`src/rtl/soc_rst_pkg.sv`:
```
`default_nettype none
// ============================================================================
// Module      : soc_rst_pkg
// Description : Shared definitions for the SoC reset sequencer. Holds the
//               sequencer state encoding, the reset-cause encodings, and a
//               small helper used to size the sequencing counter.
// Revision    : 1.0 - initial release
// ============================================================================
package soc_rst_pkg;

    // Sequencer state encoding
    typedef logic [2:0] state_t;

    localparam state_t S_WAIT_LOCK   = 3'd0;
    localparam state_t S_PERIPH_HOLD = 3'd1;
    localparam state_t S_CPU_DELAY   = 3'd2;
    localparam state_t S_RUN         = 3'd3;
    localparam state_t S_DBG_HOLD    = 3'd4;

    // Cause of the most recent reset sequence
    typedef logic [2:0] rst_cause_t;

    localparam rst_cause_t RST_CAUSE_POR = 3'd0;
    localparam rst_cause_t RST_CAUSE_PLL = 3'd1;
    localparam rst_cause_t RST_CAUSE_DBG = 3'd2;
    localparam rst_cause_t RST_CAUSE_SW  = 3'd3;
    localparam rst_cause_t RST_CAUSE_WDT = 3'd4;

    function automatic int max3(input int a, input int b, input int c);
        int m;
        m = (a > b) ? a : b;
        return (m > c) ? m : c;
    endfunction

endpackage
`default_nettype wire

```
`src/rtl/soc_rst_sync.sv`:
```
`default_nettype none
// ============================================================================
// Module      : soc_rst_sync
// Description : Multi-flop synchronizer with asynchronous clear, used to
//               bring the PLL lock indication into the system clock domain.
// Ports       : clk  - destination clock
//               rst  - asynchronous active-high clear
//               i_d  - asynchronous input
//               o_q  - synchronized output (STAGES cycles of latency)
// Revision    : 1.0 - initial release
// ============================================================================
module soc_rst_sync #(
    parameter int STAGES = 2
) (
    input  logic clk,
    input  logic rst,
    input  logic i_d,
    output logic o_q
);

    logic [STAGES-1:0] r_chain;

    always_ff @(posedge clk or posedge rst) begin
        if (rst) begin
            r_chain <= '0;
        end else begin
            r_chain <= {r_chain[STAGES-2:0], i_d};
        end
    end

    assign o_q = r_chain[STAGES-1];

endmodule
`default_nettype wire

```
`src/rtl/soc_rst_seq.sv`:
```
`default_nettype none
// ============================================================================
// Module      : soc_rst_seq
// Description : SoC reset sequencer. Qualifies PLL lock, releases the
//               interconnect/peripheral reset first and the CPU reset later,
//               re-sequences on lock loss, debug ndmreset or software reset,
//               and records the cause of the last reset.
// Ports       : sys_clk        - system clock
//               sys_rst        - asynchronous active-high power-on/pad reset
//               pll_locked_i   - PLL lock (asynchronous)
//               dbg_rst_req_i  - debug ndmreset request (level)
//               sw_rst_req_i   - software reset request (one-cycle pulse)
//               wdt_kick_i     - watchdog kick (only with SOC_RST_SEQ_WDT_EN)
//               periph_rst_b_o - active-low interconnect/peripheral reset
//               cpu_rst_b_o    - active-low CPU core reset
//               rst_busy_o     - high while any sequenced reset is asserted
//               rst_cause_o    - 0 POR, 1 PLL, 2 DBG, 3 SW, 4 WDT
// Options     : SOC_RST_SEQ_WDT_EN - adds the watchdog timeout trigger
// Revision    : 1.0 - initial release
// ============================================================================
module soc_rst_seq #(
    parameter int SYNC_STAGES = 2,
    parameter int LOCK_FILTER = 4,
    parameter int PERIPH_HOLD = 16,
    parameter int CPU_DELAY   = 8
`ifdef SOC_RST_SEQ_WDT_EN
    ,
    parameter int WDT_TIMEOUT = 65536
`endif
) (
    input  logic       sys_clk,
    input  logic       sys_rst,
    input  logic       pll_locked_i,
    input  logic       dbg_rst_req_i,
    input  logic       sw_rst_req_i,
`ifdef SOC_RST_SEQ_WDT_EN
    input  logic       wdt_kick_i,
`endif
    output logic       periph_rst_b_o,
    output logic       cpu_rst_b_o,
    output logic       rst_busy_o,
    output logic [2:0] rst_cause_o
);

    import soc_rst_pkg::*;

    localparam int c_CNT_MAX = max3(LOCK_FILTER, PERIPH_HOLD, CPU_DELAY);
    localparam int c_CNT_W   = $clog2(c_CNT_MAX) + 1;

    localparam logic [c_CNT_W-1:0] c_FILT_LAST  = c_CNT_W'(LOCK_FILTER - 1);
    localparam logic [c_CNT_W-1:0] c_HOLD_LOAD  = c_CNT_W'(PERIPH_HOLD - 1);
    localparam logic [c_CNT_W-1:0] c_DELAY_LOAD = c_CNT_W'(CPU_DELAY - 1);
    localparam logic [c_CNT_W-1:0] c_CNT_ONE    = c_CNT_W'(1);

    logic               w_lock;
    logic               w_wdt_expire;

    state_t             r_state;
    state_t             w_state_nxt;
    logic [c_CNT_W-1:0] r_cnt;
    logic [c_CNT_W-1:0] w_cnt_nxt;
    logic               r_periph_rst_b;
    logic               w_periph_nxt;
    logic               r_cpu_rst_b;
    logic               w_cpu_nxt;
    logic               r_rst_busy;
    rst_cause_t         r_cause;
    rst_cause_t         w_cause_nxt;

    soc_rst_sync #(
        .STAGES (SYNC_STAGES)
    ) u_lock_sync (
        .clk (sys_clk),
        .rst (sys_rst),
        .i_d (pll_locked_i),
        .o_q (w_lock)
    );

`ifdef SOC_RST_SEQ_WDT_EN
    logic [31:0] r_wdt_cnt;

    // Runs only while the sequencer stays in S_RUN; a kick or any exit
    // from S_RUN restarts it, so it can never wrap.
    always_ff @(posedge sys_clk or posedge sys_rst) begin
        if (sys_rst) begin
            r_wdt_cnt <= '0;
        end else if ((r_state == S_RUN) && (w_state_nxt == S_RUN) && !wdt_kick_i) begin
            r_wdt_cnt <= r_wdt_cnt + 32'd1;
        end else begin
            r_wdt_cnt <= '0;
        end
    end

    assign w_wdt_expire = (r_state == S_RUN) && !wdt_kick_i &&
                          (r_wdt_cnt == 32'(WDT_TIMEOUT - 1));
`else
    assign w_wdt_expire = 1'b0;
`endif

    // Next-state logic. Every output is computed here and registered below,
    // so no input reaches an output pin combinationally.
    always_comb begin
        w_state_nxt  = r_state;
        w_cnt_nxt    = r_cnt;
        w_periph_nxt = r_periph_rst_b;
        w_cpu_nxt    = r_cpu_rst_b;
        w_cause_nxt  = r_cause;

        if (!w_lock && (r_state != S_WAIT_LOCK)) begin
            // Lock loss overrides everything outside the lock-wait state
            w_state_nxt  = S_WAIT_LOCK;
            w_cnt_nxt    = '0;
            w_periph_nxt = 1'b0;
            w_cpu_nxt    = 1'b0;
            w_cause_nxt  = RST_CAUSE_PLL;
        end else begin
            case (r_state)
                S_WAIT_LOCK: begin
                    w_periph_nxt = 1'b0;
                    w_cpu_nxt    = 1'b0;
                    if (!w_lock) begin
                        w_cnt_nxt = '0;
                    end else if (r_cnt == c_FILT_LAST) begin
                        w_state_nxt = S_PERIPH_HOLD;
                        w_cnt_nxt   = c_HOLD_LOAD;
                    end else begin
                        w_cnt_nxt = r_cnt + c_CNT_ONE;
                    end
                end

                S_PERIPH_HOLD, S_CPU_DELAY: begin
                    if (dbg_rst_req_i) begin
                        w_state_nxt  = S_DBG_HOLD;
                        w_cnt_nxt    = '0;
                        w_periph_nxt = 1'b0;
                        w_cpu_nxt    = 1'b0;
                        w_cause_nxt  = RST_CAUSE_DBG;
                    end else if (r_cnt != '0) begin
                        w_cnt_nxt = r_cnt - c_CNT_ONE;
                    end else if (r_state == S_PERIPH_HOLD) begin
                        w_periph_nxt = 1'b1;
                        w_state_nxt  = S_CPU_DELAY;
                        w_cnt_nxt    = c_DELAY_LOAD;
                    end else begin
                        w_cpu_nxt   = 1'b1;
                        w_state_nxt = S_RUN;
                    end
                end

                S_RUN: begin
                    if (dbg_rst_req_i) begin
                        w_state_nxt  = S_DBG_HOLD;
                        w_cnt_nxt    = '0;
                        w_periph_nxt = 1'b0;
                        w_cpu_nxt    = 1'b0;
                        w_cause_nxt  = RST_CAUSE_DBG;
                    end else if (sw_rst_req_i) begin
                        // Clock is already qualified, so skip the lock filter
                        w_state_nxt  = S_PERIPH_HOLD;
                        w_cnt_nxt    = c_HOLD_LOAD;
                        w_periph_nxt = 1'b0;
                        w_cpu_nxt    = 1'b0;
                        w_cause_nxt  = RST_CAUSE_SW;
                    end else if (w_wdt_expire) begin
                        w_state_nxt  = S_PERIPH_HOLD;
                        w_cnt_nxt    = c_HOLD_LOAD;
                        w_periph_nxt = 1'b0;
                        w_cpu_nxt    = 1'b0;
                        w_cause_nxt  = RST_CAUSE_WDT;
                    end
                end

                S_DBG_HOLD: begin
                    w_periph_nxt = 1'b0;
                    w_cpu_nxt    = 1'b0;
                    if (!dbg_rst_req_i) begin
                        w_state_nxt = S_PERIPH_HOLD;
                        w_cnt_nxt   = c_HOLD_LOAD;
                    end
                end

                default: begin
                    w_state_nxt  = S_WAIT_LOCK;
                    w_cnt_nxt    = '0;
                    w_periph_nxt = 1'b0;
                    w_cpu_nxt    = 1'b0;
                end
            endcase
        end
    end

    always_ff @(posedge sys_clk or posedge sys_rst) begin
        if (sys_rst) begin
            r_state        <= S_WAIT_LOCK;
            r_cnt          <= '0;
            r_periph_rst_b <= 1'b0;
            r_cpu_rst_b    <= 1'b0;
            r_rst_busy     <= 1'b1;
            r_cause        <= RST_CAUSE_POR;
        end else begin
            r_state        <= w_state_nxt;
            r_cnt          <= w_cnt_nxt;
            r_periph_rst_b <= w_periph_nxt;
            r_cpu_rst_b    <= w_cpu_nxt;
            // CPU reset is always the last to release, so busy tracks it
            r_rst_busy     <= ~w_cpu_nxt;
            r_cause        <= w_cause_nxt;
        end
    end

    assign periph_rst_b_o = r_periph_rst_b;
    assign cpu_rst_b_o    = r_cpu_rst_b;
    assign rst_busy_o     = r_rst_busy;
    assign rst_cause_o    = r_cause;

endmodule
`default_nettype wire
```
`config.mk`:
```
export PLATFORM = ihp-sg13g2
export DESIGN_NAME = soc_rst_seq
export DESIGN_NICKNAME = d
export VERILOG_FILES = /design/src/rtl/soc_rst_pkg.sv /design/src/rtl/soc_rst_sync.sv /design/src/rtl/soc_rst_seq.sv
export SDC_FILE = /design/constraint.sdc
export NUM_CORES = 1
export LEC_CHECK = 0
export ABC_AREA = 0
export BUFFER_PORTS_ARGS = -buffer_cell sg13g2_buf_2
export CORE_MARGIN = 22
export CORE_UTILIZATION = 31
export CTS_BUF_LIST = sg13g2_buf_16
export CTS_CLUSTER_SIZE = 8
export DETAILED_ROUTE_END_ITERATION = 12
export PLACE_DENSITY = 0.45
export SLEW_MARGIN = 20
export SYNTH_ARGS = -nofsm -noshare
export SYNTH_HDL_FRONTEND = slang
export SYNTH_SLANG_ARGS = --single-unit
```
`constraint.sdc`:
```
create_clock -name sys_clk -period 1.4 [get_ports sys_clk]
set_input_delay 0.07 -clock sys_clk [delete_from_list [all_inputs] [get_ports sys_clk]]
set_output_delay 0.07 -clock sys_clk [all_outputs]
set_load 0.02 [all_outputs]
```
==> qor.yml, run 1 <==
cpMostUsedCell: "nand3_1"
min_to: "u_lock_sync.r_chain[0]$_DFF_PP0_"
die_y_um: 122
ir_drop_mv: 2.40
synth_nets: 138
synth_area_leader_cell: "dfrbpq_1"
cts_resized: 0
vias: 1016
num_rows: 20
antenna_left: 0
synth-seq-cells: 15
cap_violations: 0
vias_per_cell: 6.68
period_share_pct: 84.7
rsz0062_at_grt: "no"
gr-total-overflow: 0
core_area_um2: 5910
drv_slew: 0
tns_ns: 0
start_util_pct: 32.2
grt_pass1_vias: 1024
grt_first_pass_wirelength_um: 6260
insertion_delay_ns: 0.13
antenna_cells: 0
hp-class: "in2reg"
firstDrtPassIters: 4
synth_cells: 133
clk_path_buf_depth: 2
cts_tree: "done"
cts.htree.levels: 2
setup_viol: 0
fmax_mhz: 843
seq_area_frac_synth_pct: 38.6
cts.reportedPaths.clkPinSlew_ns: 0.02
numPortBuffers: 9
cp-start-kind: "flop"
root_buffer: "buf_16"
ys.flop_type: "dfrbpq_1"
yosys.cell_types.count: 33
grt_start_max_net_pins: 9
synth_commonest_cells: "dfrbpq_1 (15), inv_1 (14), a21oi_1 (12), nor2_1 (12), o21ai_1 (12)"
hold_depth: 1
clock-sinks: 15
path_max_fanout: 7
r2r-end: "r_state[0]$_DFFE_PP0P_"
slowest_delay_ns: 0.25
layout.nets: 158
critPathArrivalTime_ns: 1.20
place_hpwl_um: 2960
place_congestion: 0.463
tightest_slew_ns: 0.347
yosysWarnings: 1
synth_top_area_share_pct: 38.6
cts_inserted_buffers: 5
cp.required_ns: 1.41
finalHoldViolCount: 0
synthesis.area_um2: 1900
synth.most_common_cell: "dfrbpq_1"
drt-wirelength-per-cell_um: 25.0
post-cts-setup-buffers: 0
crit_path_end_kind: "flop"
skew_ns: 0.00188
dieArea_um2: 15000
outcome: "finished, final reports clean"
ios: 11
grt_antenna_before_repair: 0
min_period_ns: 1.19
slew_headroom_pct: 86.1
timing.rr.start: "u_lock_sync.r_chain[1]$_DFF_PP0_"
dr.first_iter.drc_count: 96
min-delay-start: "pll_locked_i"
rrSetupSlack_ns: 0.21
area_growth_syn_to_layout_pct: 14.2
criticalPathCategory: "reg2reg"
p_leak_nw: 244
syn_avg_cell_area_um2: 14.3
total_power_mw: 2.21
wirelength_um: 3800
remaining_drc_errors: 0
gr-usage-all-layers_pct: 3.91
fp.dieW_um: 122
drive_gt1_share_pct: 15.1
ctsHoldBuffers: 0
synth.area.top_cells: "dfrbpq_1 (39%), a21oi_1 (5.7%), o21ai_1 (5.7%), nand3_1 (4.8%), nor2_1 (4.6%)"
tap_cells: 0
p_per_area_nw_per_um2: 1020
ff2ff_path_depth: 6
crit_slowest_cell: "dfrbpq_1"
cp_cell_sequence: "buf_1 -> nand3_1 -> o21ai_1 -> nand3_1 -> a21oi_2 -> mux2_1"
drv_fanout: 0
layer usage:
metal | track usage, % | wire length [um]
Metal2 | 9.91 | 2000
Metal4 | 0.427 | 183
Metal3 | 5.87 | 1610
Metal5 | 0 | 0
per-stage QoR:
stage	hold WS, ns	util [%]	instances	area [um^2]	setup slack, ns
after global placement	0.161	32.8	146	1940	0.215
after CTS	0.0192	36.7	152	2170	0.212
after floorplan	0.102	-	133	1900	0.404
after global routing	0.0205	36.7	152	2170	0.0865
after detailed placement	0.162	32.8	146	1940	0.222
final	0.0276	36.7	152	2170	0.214
where the power goes:
part / total (mW) / switching, mW / internal (mW)
logic: 0.723 / 0.430 / 0.294
clock network: 0.677 / 0.156 / 0.520
registers: 0.813 / 0.0764 / 0.736
final cells by class:
class | count | area [um^2]
clock buffers | 5 | 227
clock inverters | 1 | 5.44
fillers | 391 | 3740
inverters | 14 | 76.2
multi-input cells | 93 | 936
flip-flops and latches | 15 | 735
tie cells | 1 | 7.26
repair buffers | 23 | 187
state kept, by name, summed over array words and instances (netlist names):
name / cells
cpu_rst_b_o: 1
rst_busy_o: 1
rst_cause_o: 2
periph_rst_b_o: 1
r_state: 3
u_lock_sync.r_chain: 2
r_cnt: 5
worst max-delay path: cells and delay by family (launching register included):
| kind | cells | cell delay [ns] |
|---|---|---|
| AO/OA/AOI/OAI | 2 | 0.20 |
| multiplexers | 1 | 0.17 |
| buffers and inverters | 1 | 0.16 |
| flip-flops | 1 | 0.25 |
| AND/OR/NAND/NOR | 2 | 0.28 |
cells in the final DEF, fill, tap and decap left out, types with 5 or more instances in the layout:
cell type	netlist	final
nand4_1	6	6
nand3_1	10	10
nor2_1	12	12
buf_2	3	11
inv_1	14	15
buf_16	0	5
a21oi_1	12	12
dfrbpq_1	15	15
nor3_1	5	5
o21ai_1	12	12
buf_1	1	12
logic make-up (layout without fill, tap and decap cells):
group	Yosys count	count (layout)	share of synthesized area [%]
buffers and inverters	24	43	11.8
xor gates and xnor gates	1	1	0.763
AOI/OAI and AO/OA	32	32	17.2
muxes	2	2	1.91
DFF	15	15	38.6
other	1	1	0.381
and+or+nand+nor	58	58	29.4
how the worst max path moves through the flow:
| stage | start | endpoint | slack [ns] | depth (start not counted) |
|---|---|---|---|---|
| 2_1_floorplan | r_cnt[0]$_DFFE_PP0P_ | r_cnt[3]$_DFFE_PP0P_ | 0.40 | 6 |
| 3_3_place_gp | u_lock_sync.r_chain[1]$_DFF_PP0_ | r_state[0]$_DFFE_PP0P_ | 0.21 | 6 |
| 3_5_place_dp | r_cnt[1]$_DFFE_PP0P_ | r_state[0]$_DFFE_PP0P_ | 0.22 | 6 |
| 4_1_cts | r_cnt[1]$_DFFE_PP0P_ | r_state[0]$_DFFE_PP0P_ | 0.21 | 6 |
| 5_1_grt | r_cnt[1]$_DFFE_PP0P_ | r_state[0]$_DFFE_PP0P_ | 0.09 | 6 |
| 6_report | u_lock_sync.r_chain[1]$_DFF_PP0_ | r_state[0]$_DFFE_PP0P_ | 0.21 | 6 |
No activity file was read; power rests on OpenSTA's default activity.
==> inputs of run 2 (changes only) <==
clock period = 1.25 ns   (was 1.4 ns; I/O delays follow)
==> qor.yml, run 2 (synthesis gave the netlist of run 1 again) <==
ios: 11  # unchanged
rsz0062_at_grt: "no"  # unchanged
tns_ns: 0  # unchanged
antenna_cells: 0  # unchanged
crit_path_end_kind: "flop"  # unchanged
cp_cell_sequence: "buf_8 -> nor2_1 -> and4_1 -> a221oi_1 -> buf_2 -> buf_1 -> o21ai_1 -> nor2_1"  # was buf_1 -> nand3_1 -> o21ai_1 -> nand3_1 -> a21oi_2 -> mux2_1
wl_metal2_um: 2070  # was 2000 um
setup_viol: 0  # unchanged
final_cell_mix: "inv_1 (15), dfrbpq_1 (14), buf_2 (14)"  # was inv_1 (15), dfrbpq_1 (15)
cp-start-kind: "flop"  # unchanged
gr-usage-all-layers_pct: 3.87  # was 3.91%
tap_cells: 0  # unchanged
root_buffer: "buf_16"  # unchanged
place_hpwl_um: 2990  # was 2960 um
cts.htree.levels: 2  # unchanged
tightest_slew_ns: 0.215  # was 0.347 ns
hp-class: "in2reg"  # unchanged
period_share_pct: 90.9  # was 84.7%
p_int_mw: 1.78  # was 1.55 mW
vias_per_cell: 6.56  # was 6.68
insertion_delay_ns: 0.13  # about the same
grt_start_max_net_pins: 9  # unchanged
ctsHoldBuffers: 0  # unchanged
core_area_um2: 5910  # unchanged
grt_antenna_before_repair: 0  # unchanged
critPathArrivalTime_ns: 1.15  # was 1.20 ns
cts_tree: "done"  # unchanged
crit_slowest_cell: "and4_1"  # was dfrbpq_1
nFillCells: 396  # was 391
firstDrtPassIters: 4  # unchanged
slowest_delay_ns: 0.21  # was 0.25 ns
criticalPathCategory: "reg2reg"  # unchanged
area_growth_syn_to_layout_pct: 17.5  # was 14.2%
ir_drop_mv: 4.66  # was 2.40 mV
p_clk_share_pct: 30.2  # was 30.6%
highest_layer: "Metal4"  # unchanged
layout.nets: 161  # was 158
metal3_wirelength_um: 1630  # was 1610 um
remaining_drc_errors: 0  # unchanged
clk_path_buf_depth: 2  # unchanged
fmax_mhz: 880  # was 843 MHz
p_per_area_nw_per_um2: 1140  # was 1020 nW/um^2
antenna_left: 0  # unchanged
pwr-share-seq_pct: 35.5  # was 36.7%
wirelength_um: 3830  # was 3800 um
start_util_pct: 32.2  # unchanged
vias: 1017  # was 1016
drv_slew: 0  # unchanged
finalHoldViolCount: 0  # unchanged
place_congestion: 0.463  # unchanged
cts.reportedPaths.clkPinSlew_ns: 0.02  # about the same
min_period_ns: 1.14  # was 1.19 ns
path_max_fanout: 8  # was 7
slew_headroom_pct: 91.4  # was 86.1%
cap_violations: 0  # unchanged
cpMostUsedCell: "nor2_1"  # was nand3_1
total_power_mw: 2.54  # was 2.21 mW
skew_ns: 0.00168  # was 0.00188 ns
largest_register_ffs: 5  # unchanged
num_rows: 20  # unchanged
numPortBuffers: 9  # unchanged
cts_inserted_buffers: 5  # unchanged
grt_first_pass_wirelength_um: 6190  # was 6260 um
gr-total-overflow: 0  # unchanged
fin_area_um2: 2240  # was 2170 um^2
fp.dieW_um: 122  # unchanged
wl_metal4_um: 131  # was 183 um
drive_gt1_share_pct: 19.4  # was 15.1%
dr.first_iter.drc_count: 68  # was 96
die_y_um: 122  # unchanged
dieArea_um2: 15000  # unchanged
dpl_cell_area_um2: 1970  # was 1940 um^2
clock-sinks: 15  # unchanged
final_common_cell: "inv_1"
grt_pass1_vias: 989  # was 1024
outcome: "finished, final reports clean"  # unchanged
top_register: "r_cnt"  # unchanged
cp.required_ns: 1.27  # was 1.41 ns
switching_share_pct: 29.8  # was 29.9%
p_leak_nw: 240  # was 244 nW
power_frac_comb_pct: 34.3  # was 32.7%
path_delay_family: "simple AND/OR/NAND/NOR gates"  # unchanged
drv_fanout: 0  # unchanged
critPathBufInv: 3  # was 1
power.switching_mw: 0.756  # was 0.662 mW
drt-wirelength-per-cell_um: 24.7  # was 25.0 um
largestRegisters: "r_cnt (5), r_state (3)"  # unchanged
-- run 2: cell types whose count changed in the layout (fill, tap and decap cells not counted) --
cell      change
buf_2         +3
buf_8         +1
nor4_1        -1
buf_4         +1
buf_1         -2
dfrbpq_2      +1
nor4_2        +1
dfrbpq_1      -1
-- run 2: cell type report --
type                    count  area [um^2]  share of cell area (%)
clock buffers               5          227                    10.1
clock inverters             1         5.44                   0.243
inverters                  14         76.2                    3.41
multi-input cells          93          947                    42.3
flip-flops and latches     15          737                    32.9
tie cells                   1         7.26                   0.324
repair buffers             26          238                    10.6
-- run 2: worst paths after layout --
check / start / to / slack [ns] / cells past startpoint
worst max-delay path: r_state[0]$_DFFE_PP0P_ / r_cnt[1]$_DFFE_PP0P_ / 0.11 / 8
worst min-delay path: pll_locked_i / u_lock_sync.r_chain[0]$_DFF_PP0_ / 0.02 / 1
worst max register to register: r_state[0]$_DFFE_PP0P_ / r_cnt[1]$_DFFE_PP0P_ / 0.11 / 8
worst min register to register: u_lock_sync.r_chain[0]$_DFF_PP0_ / u_lock_sync.r_chain[1]$_DFF_PP0_ / 0.19 / 0
max in group asynchronous: sys_rst / r_state[1]$_DFFE_PP0P_ / 0.73 / 3
min in group asynchronous: sys_rst / r_cnt[3]$_DFFE_PP0P_ / 0.30 / 2
-- run 2: timing repair --
| item | CTS | global route |
|---|---|---|
| setup endpoints to repair | 0 | 4 |
| resized for setup | 0 | 6 |
| setup buffers | 0 | 2 |
-- run 2: per-stage QoR --
| stage | std cells | utilization, % | hold slack [ns] | setup slack [ns] |
|---|---|---|---|---|
| 3_5_place_dp | 147 | 33.2 | 0.154 | 0.0793 |
| 6_report | 155 | 37.8 | 0.0195 | 0.114 |
| 5_1_grt | 155 | 37.8 | 0.0146 | 0.00417 |
| 2_1_floorplan | 133 | - | 0.0947 | 0.254 |
| 3_3_place_gp | 147 | 33.2 | 0.154 | 0.0785 |
| 4_1_cts | 153 | 37.1 | 0.0128 | 0.0752 |
-- run 2: routing by layer --
metal   up-vias  global-route usage, %
Metal1      521                      -
Metal2      463                   10.8
Metal3       33                   5.40
Metal5        -                      0
Metal4        0                      0
-- run 2: power by group through the flow --
| stage | combinational (mW) | sequential (mW) | clock [mW] |
|---|---|---|---|
| after floorplan | 0.663 | 0.898 | 0 |
| after global placement | 0.839 | 0.907 | 0 |
| after detailed placement | 0.848 | 0.905 | 0 |
| after CTS | 0.852 | 0.900 | 0.774 |
| after global routing | 0.966 | 0.912 | 0.800 |
| final | 0.872 | 0.902 | 0.766 |
==> inputs of run 3 (changes only) <==
SYNTH_HIERARCHICAL = 1   (was unset)
==> qor.yml, run 3 <==
ios: 11  # unchanged
vias: 962  # was 1017
synth_cells: 130  # was 133
cts_tree: "done"  # unchanged
cap_violations: 0  # unchanged
total_power_mw: 2.44  # was 2.54 mW
min_to: "u_lock_sync/r_chain[0]$_DFF_PP0_"  # was u_lock_sync.r_chain[0]$_DFF_PP0_
slew_headroom_pct: 88.8  # was 91.4%
p_per_area_nw_per_um2: 1100  # was 1140 nW/um^2
syn_avg_cell_area_um2: 14.6  # was 14.3 um^2
vias_per_cell: 6.17  # was 6.56
largestRegisters: "r_cnt (5), r_state (3)"  # unchanged
slowest_delay_ns: 0.27  # was 0.21 ns
num_rows: 20  # unchanged
tightest_slew_ns: 0.282  # was 0.215 ns
fmax_mhz: 863  # was 880 MHz
skew_ns: 0.000857  # was 0.00168 ns
die_y_um: 122  # about the same
clock-sinks: 15  # unchanged
hold_depth: 1  # unchanged
place_hpwl_um: 2760  # was 2990 um
gr-usage-all-layers_pct: 3.69  # was 3.87%
firstDrtPassIters: 4  # unchanged
drt-wirelength-per-cell_um: 23.2  # was 24.7 um
grt_start_max_net_pins: 9  # unchanged
r2r-end: "r_state[0]$_DFFE_PP0P_"  # was r_cnt[1]$_DFFE_PP0P_
crit_slowest_cell: "dfrbpq_1"  # was and4_1
cp-start-kind: "flop"  # unchanged
cp_cell_sequence: "xor2_1 -> nand3_1 -> o21ai_1 -> mux2_1"  # was buf_8 -> nor2_1 -> and4_1 -> a221oi_1 -> buf_2 -> buf_1 -> o21ai_1 -> nor2_1
area_growth_syn_to_layout_pct: 16.9  # was 17.5%
final_cell_mix: "buf_1 (16), dfrbpq_1 (15), inv_1 (11), a21oi_1 (11), buf_2 (11)"  # was inv_1 (15), dfrbpq_1 (14), buf_2 (14)
yosys.cell_types.count: 33  # unchanged
layout.nets: 162  # was 161
grt_antenna_before_repair: 0  # unchanged
finalCoreUtilization_pct: 37.7  # was 37.8%
setup_viol: 0  # unchanged
timing.rr.start: "r_state[0]$_DFFE_PP0P_"  # unchanged
synth_nets: 135  # was 138
gr-total-overflow: 0  # unchanged
drive_gt1_share_pct: 16.0  # was 19.4%
metal3_wirelength_um: 1650  # was 1630 um
synthesis.area_um2: 1900  # about the same
tap_cells: 0  # unchanged
seq_area_frac_synth_pct: 38.8  # was 38.6%
min-delay-start: "pll_locked_i"  # unchanged
antenna_cells: 0  # unchanged
cp.required_ns: 1.26  # was 1.27 ns
cts.htree.levels: 2  # unchanged
ff2ff_path_depth: 4  # was 8
ctsHoldBuffers: 0  # unchanged
synth-seq-cells: 15  # unchanged
top_register: "r_cnt"  # unchanged
period_share_pct: 92.7  # was 90.9%
synth.area.top_cells: "dfrbpq_1 (39%), a21oi_1 (5.3%), nand3_1 (4.8%), o21ai_1 (4.8%), nor2_1 (3.8%)"  # was dfrbpq_1 (39%), a21oi_1 (5.7%), o21ai_1 (5.7%), nand3_1 (4.8%), nor2_1 (4.6%)
p_leak_nw: 239  # was 240 nW
wl_metal4_um: 39  # was 131 um
clk_path_buf_depth: 2  # unchanged
dieArea_um2: 14900  # was 15000 um^2
cts_inserted_buffers: 5  # unchanged
numPortBuffers: 9  # unchanged
outcome: "finished, final reports clean"  # unchanged
synth_commonest_cells: "dfrbpq_1 (15), a21oi_1 (11)"  # was dfrbpq_1 (15), inv_1 (14), a21oi_1 (12), nor2_1 (12), o21ai_1 (12)
insertion_delay_ns: 0.13  # about the same
tns_ns: 0  # unchanged
core_area_um2: 5880  # was 5910 um^2
dr.first_iter.drc_count: 53  # was 68
grt_first_pass_wirelength_um: 5830  # was 6190 um
drv_fanout: 0  # unchanged
crit_path_end_kind: "flop"  # unchanged
final_common_cell: "buf_1"  # was inv_1
fp.dieW_um: 122  # about the same
antenna_left: 0  # unchanged
grt_pass1_vias: 955  # was 989
min_period_ns: 1.16  # was 1.14 ns
start_util_pct: 32.3  # was 32.2%
synth_area_leader_cell: "dfrbpq_1"  # unchanged
wl_metal2_um: 1930  # was 2070 um
yosysWarnings: 4  # was 1
largest_register_ffs: 5  # unchanged
fin_area_um2: 2220  # was 2240 um^2
critPathArrivalTime_ns: 1.17  # was 1.15 ns
place_congestion: 0.480  # was 0.463
cts.reportedPaths.clkPinSlew_ns: 0.02  # about the same
whs_ns: 0.0187  # was 0.0195 ns
hp-class: "in2reg"  # unchanged
remaining_drc_errors: 0  # unchanged
rrSetupSlack_ns: 0.09  # was 0.11 ns
rsz0062_at_grt: "no"  # unchanged
synth.most_common_cell: "dfrbpq_1"  # unchanged
synth_top_area_share_pct: 38.8  # was 38.6%
finalHoldViolCount: 0  # unchanged
root_buffer: "buf_16"  # unchanged
ys.flop_type: "dfrbpq_1"  # unchanged
ir_drop_mv: 6.60  # was 4.66 mV
criticalPathCategory: "reg2reg"  # unchanged
dpl_cell_area_um2: 1950  # was 1970 um^2
drv_slew: 0  # unchanged
wirelength_um: 3630  # was 3830 um
path_max_fanout: 8  # unchanged
[run 3: cell count changes after synthesis, sizes merged, moves of 2 or more]
cell	delta
nand2	+5
nor4	-5
a22oi	+4
nor2b	+4
buf	-3
inv	-3
nand4	-3
a21oi	-2
nand2b	-2
nor2	-2
o21ai	-2
or2	+2
[run 3: layout make-up]
type | instances | area [um^2]
Tie cell | 1 | 7.26
Clock inverter | 1 | 5.44
Sequential cell | 15 | 735
Inverter | 11 | 61.7
Fill cell | 392 | 3660
Clock buffer | 5 | 227
Timing Repair Buffer | 27 | 216
Multi-Input combinational cell | 96 | 965
[run 3: per-layer routing]
layer   GRT usage (%)  part of all wire, %  up-vias
Metal1              -                    -      515
Metal3           5.71                   46        4
Metal2           9.55                   53      443
Metal4              0                  1.1        0
Metal5              0                    0        -
[run 3: power by group]
group          internal, mW  switching [mW]
combinational         0.335           0.428
sequential            0.818           0.106
clock                 0.583           0.174
total                  1.74           0.707
[run 3: how the worst max path moves through the flow]
stage / start / endpoint / slack (ns) / depth (start not counted)
finish: r_state[0]$_DFFE_PP0P_ / r_state[0]$_DFFE_PP0P_ / 0.09 / 4
floorplan: r_state[1]$_DFFE_PP0P_ / r_cnt[4]$_DFFE_PP0P_ / 0.16 / 6
global placement: r_state[0]$_DFFE_PP0P_ / r_state[0]$_DFFE_PP0P_ / 0.02 / 4
detailed placement: r_state[0]$_DFFE_PP0P_ / r_state[0]$_DFFE_PP0P_ / 0.08 / 4
global route: r_state[0]$_DFFE_PP0P_ / r_state[0]$_DFFE_PP0P_ / 0.01 / 4
CTS: r_state[0]$_DFFE_PP0P_ / r_state[0]$_DFFE_PP0P_ / 0.07 / 4
[run 3: timing repair]
action | CTS | global route
endpoints found under the setup margin | 0 | 5
hold endpoints to repair | 0 | 0
gates resized for setup | 0 | 1
setup buffers | 0 | 4
[run 3: stage by stage]
step | setup slack (ns) | instances
2_1_floorplan | 0.159 | 130
3_3_place_gp | 0.0200 | 146
3_5_place_dp | 0.0755 | 146
4_1_cts | 0.0683 | 152
5_1_grt | 0.0137 | 156
6_report | 0.0908 | 156
[run 3: worst max-delay path: cells and delay by family (launching register included)]
kind	cells	cell delay [ns]
mux	1	0.18
simple gates	1	0.20
xor+xnor	1	0.25
compound gates	1	0.15
flops	1	0.27
[run 3: cell families after synthesis]
kind of cell           Yosys count  synth area share, %
XOR/XNOR                         2                 1.53
other                            1                0.383
flip-flops                      15                 38.8
multiplexers                     2                 1.91
AO/OA/AOI/OAI                   32                 17.2
buffers and inverters           18                 10.1
AND/OR/NAND/NOR                 60                 30.1
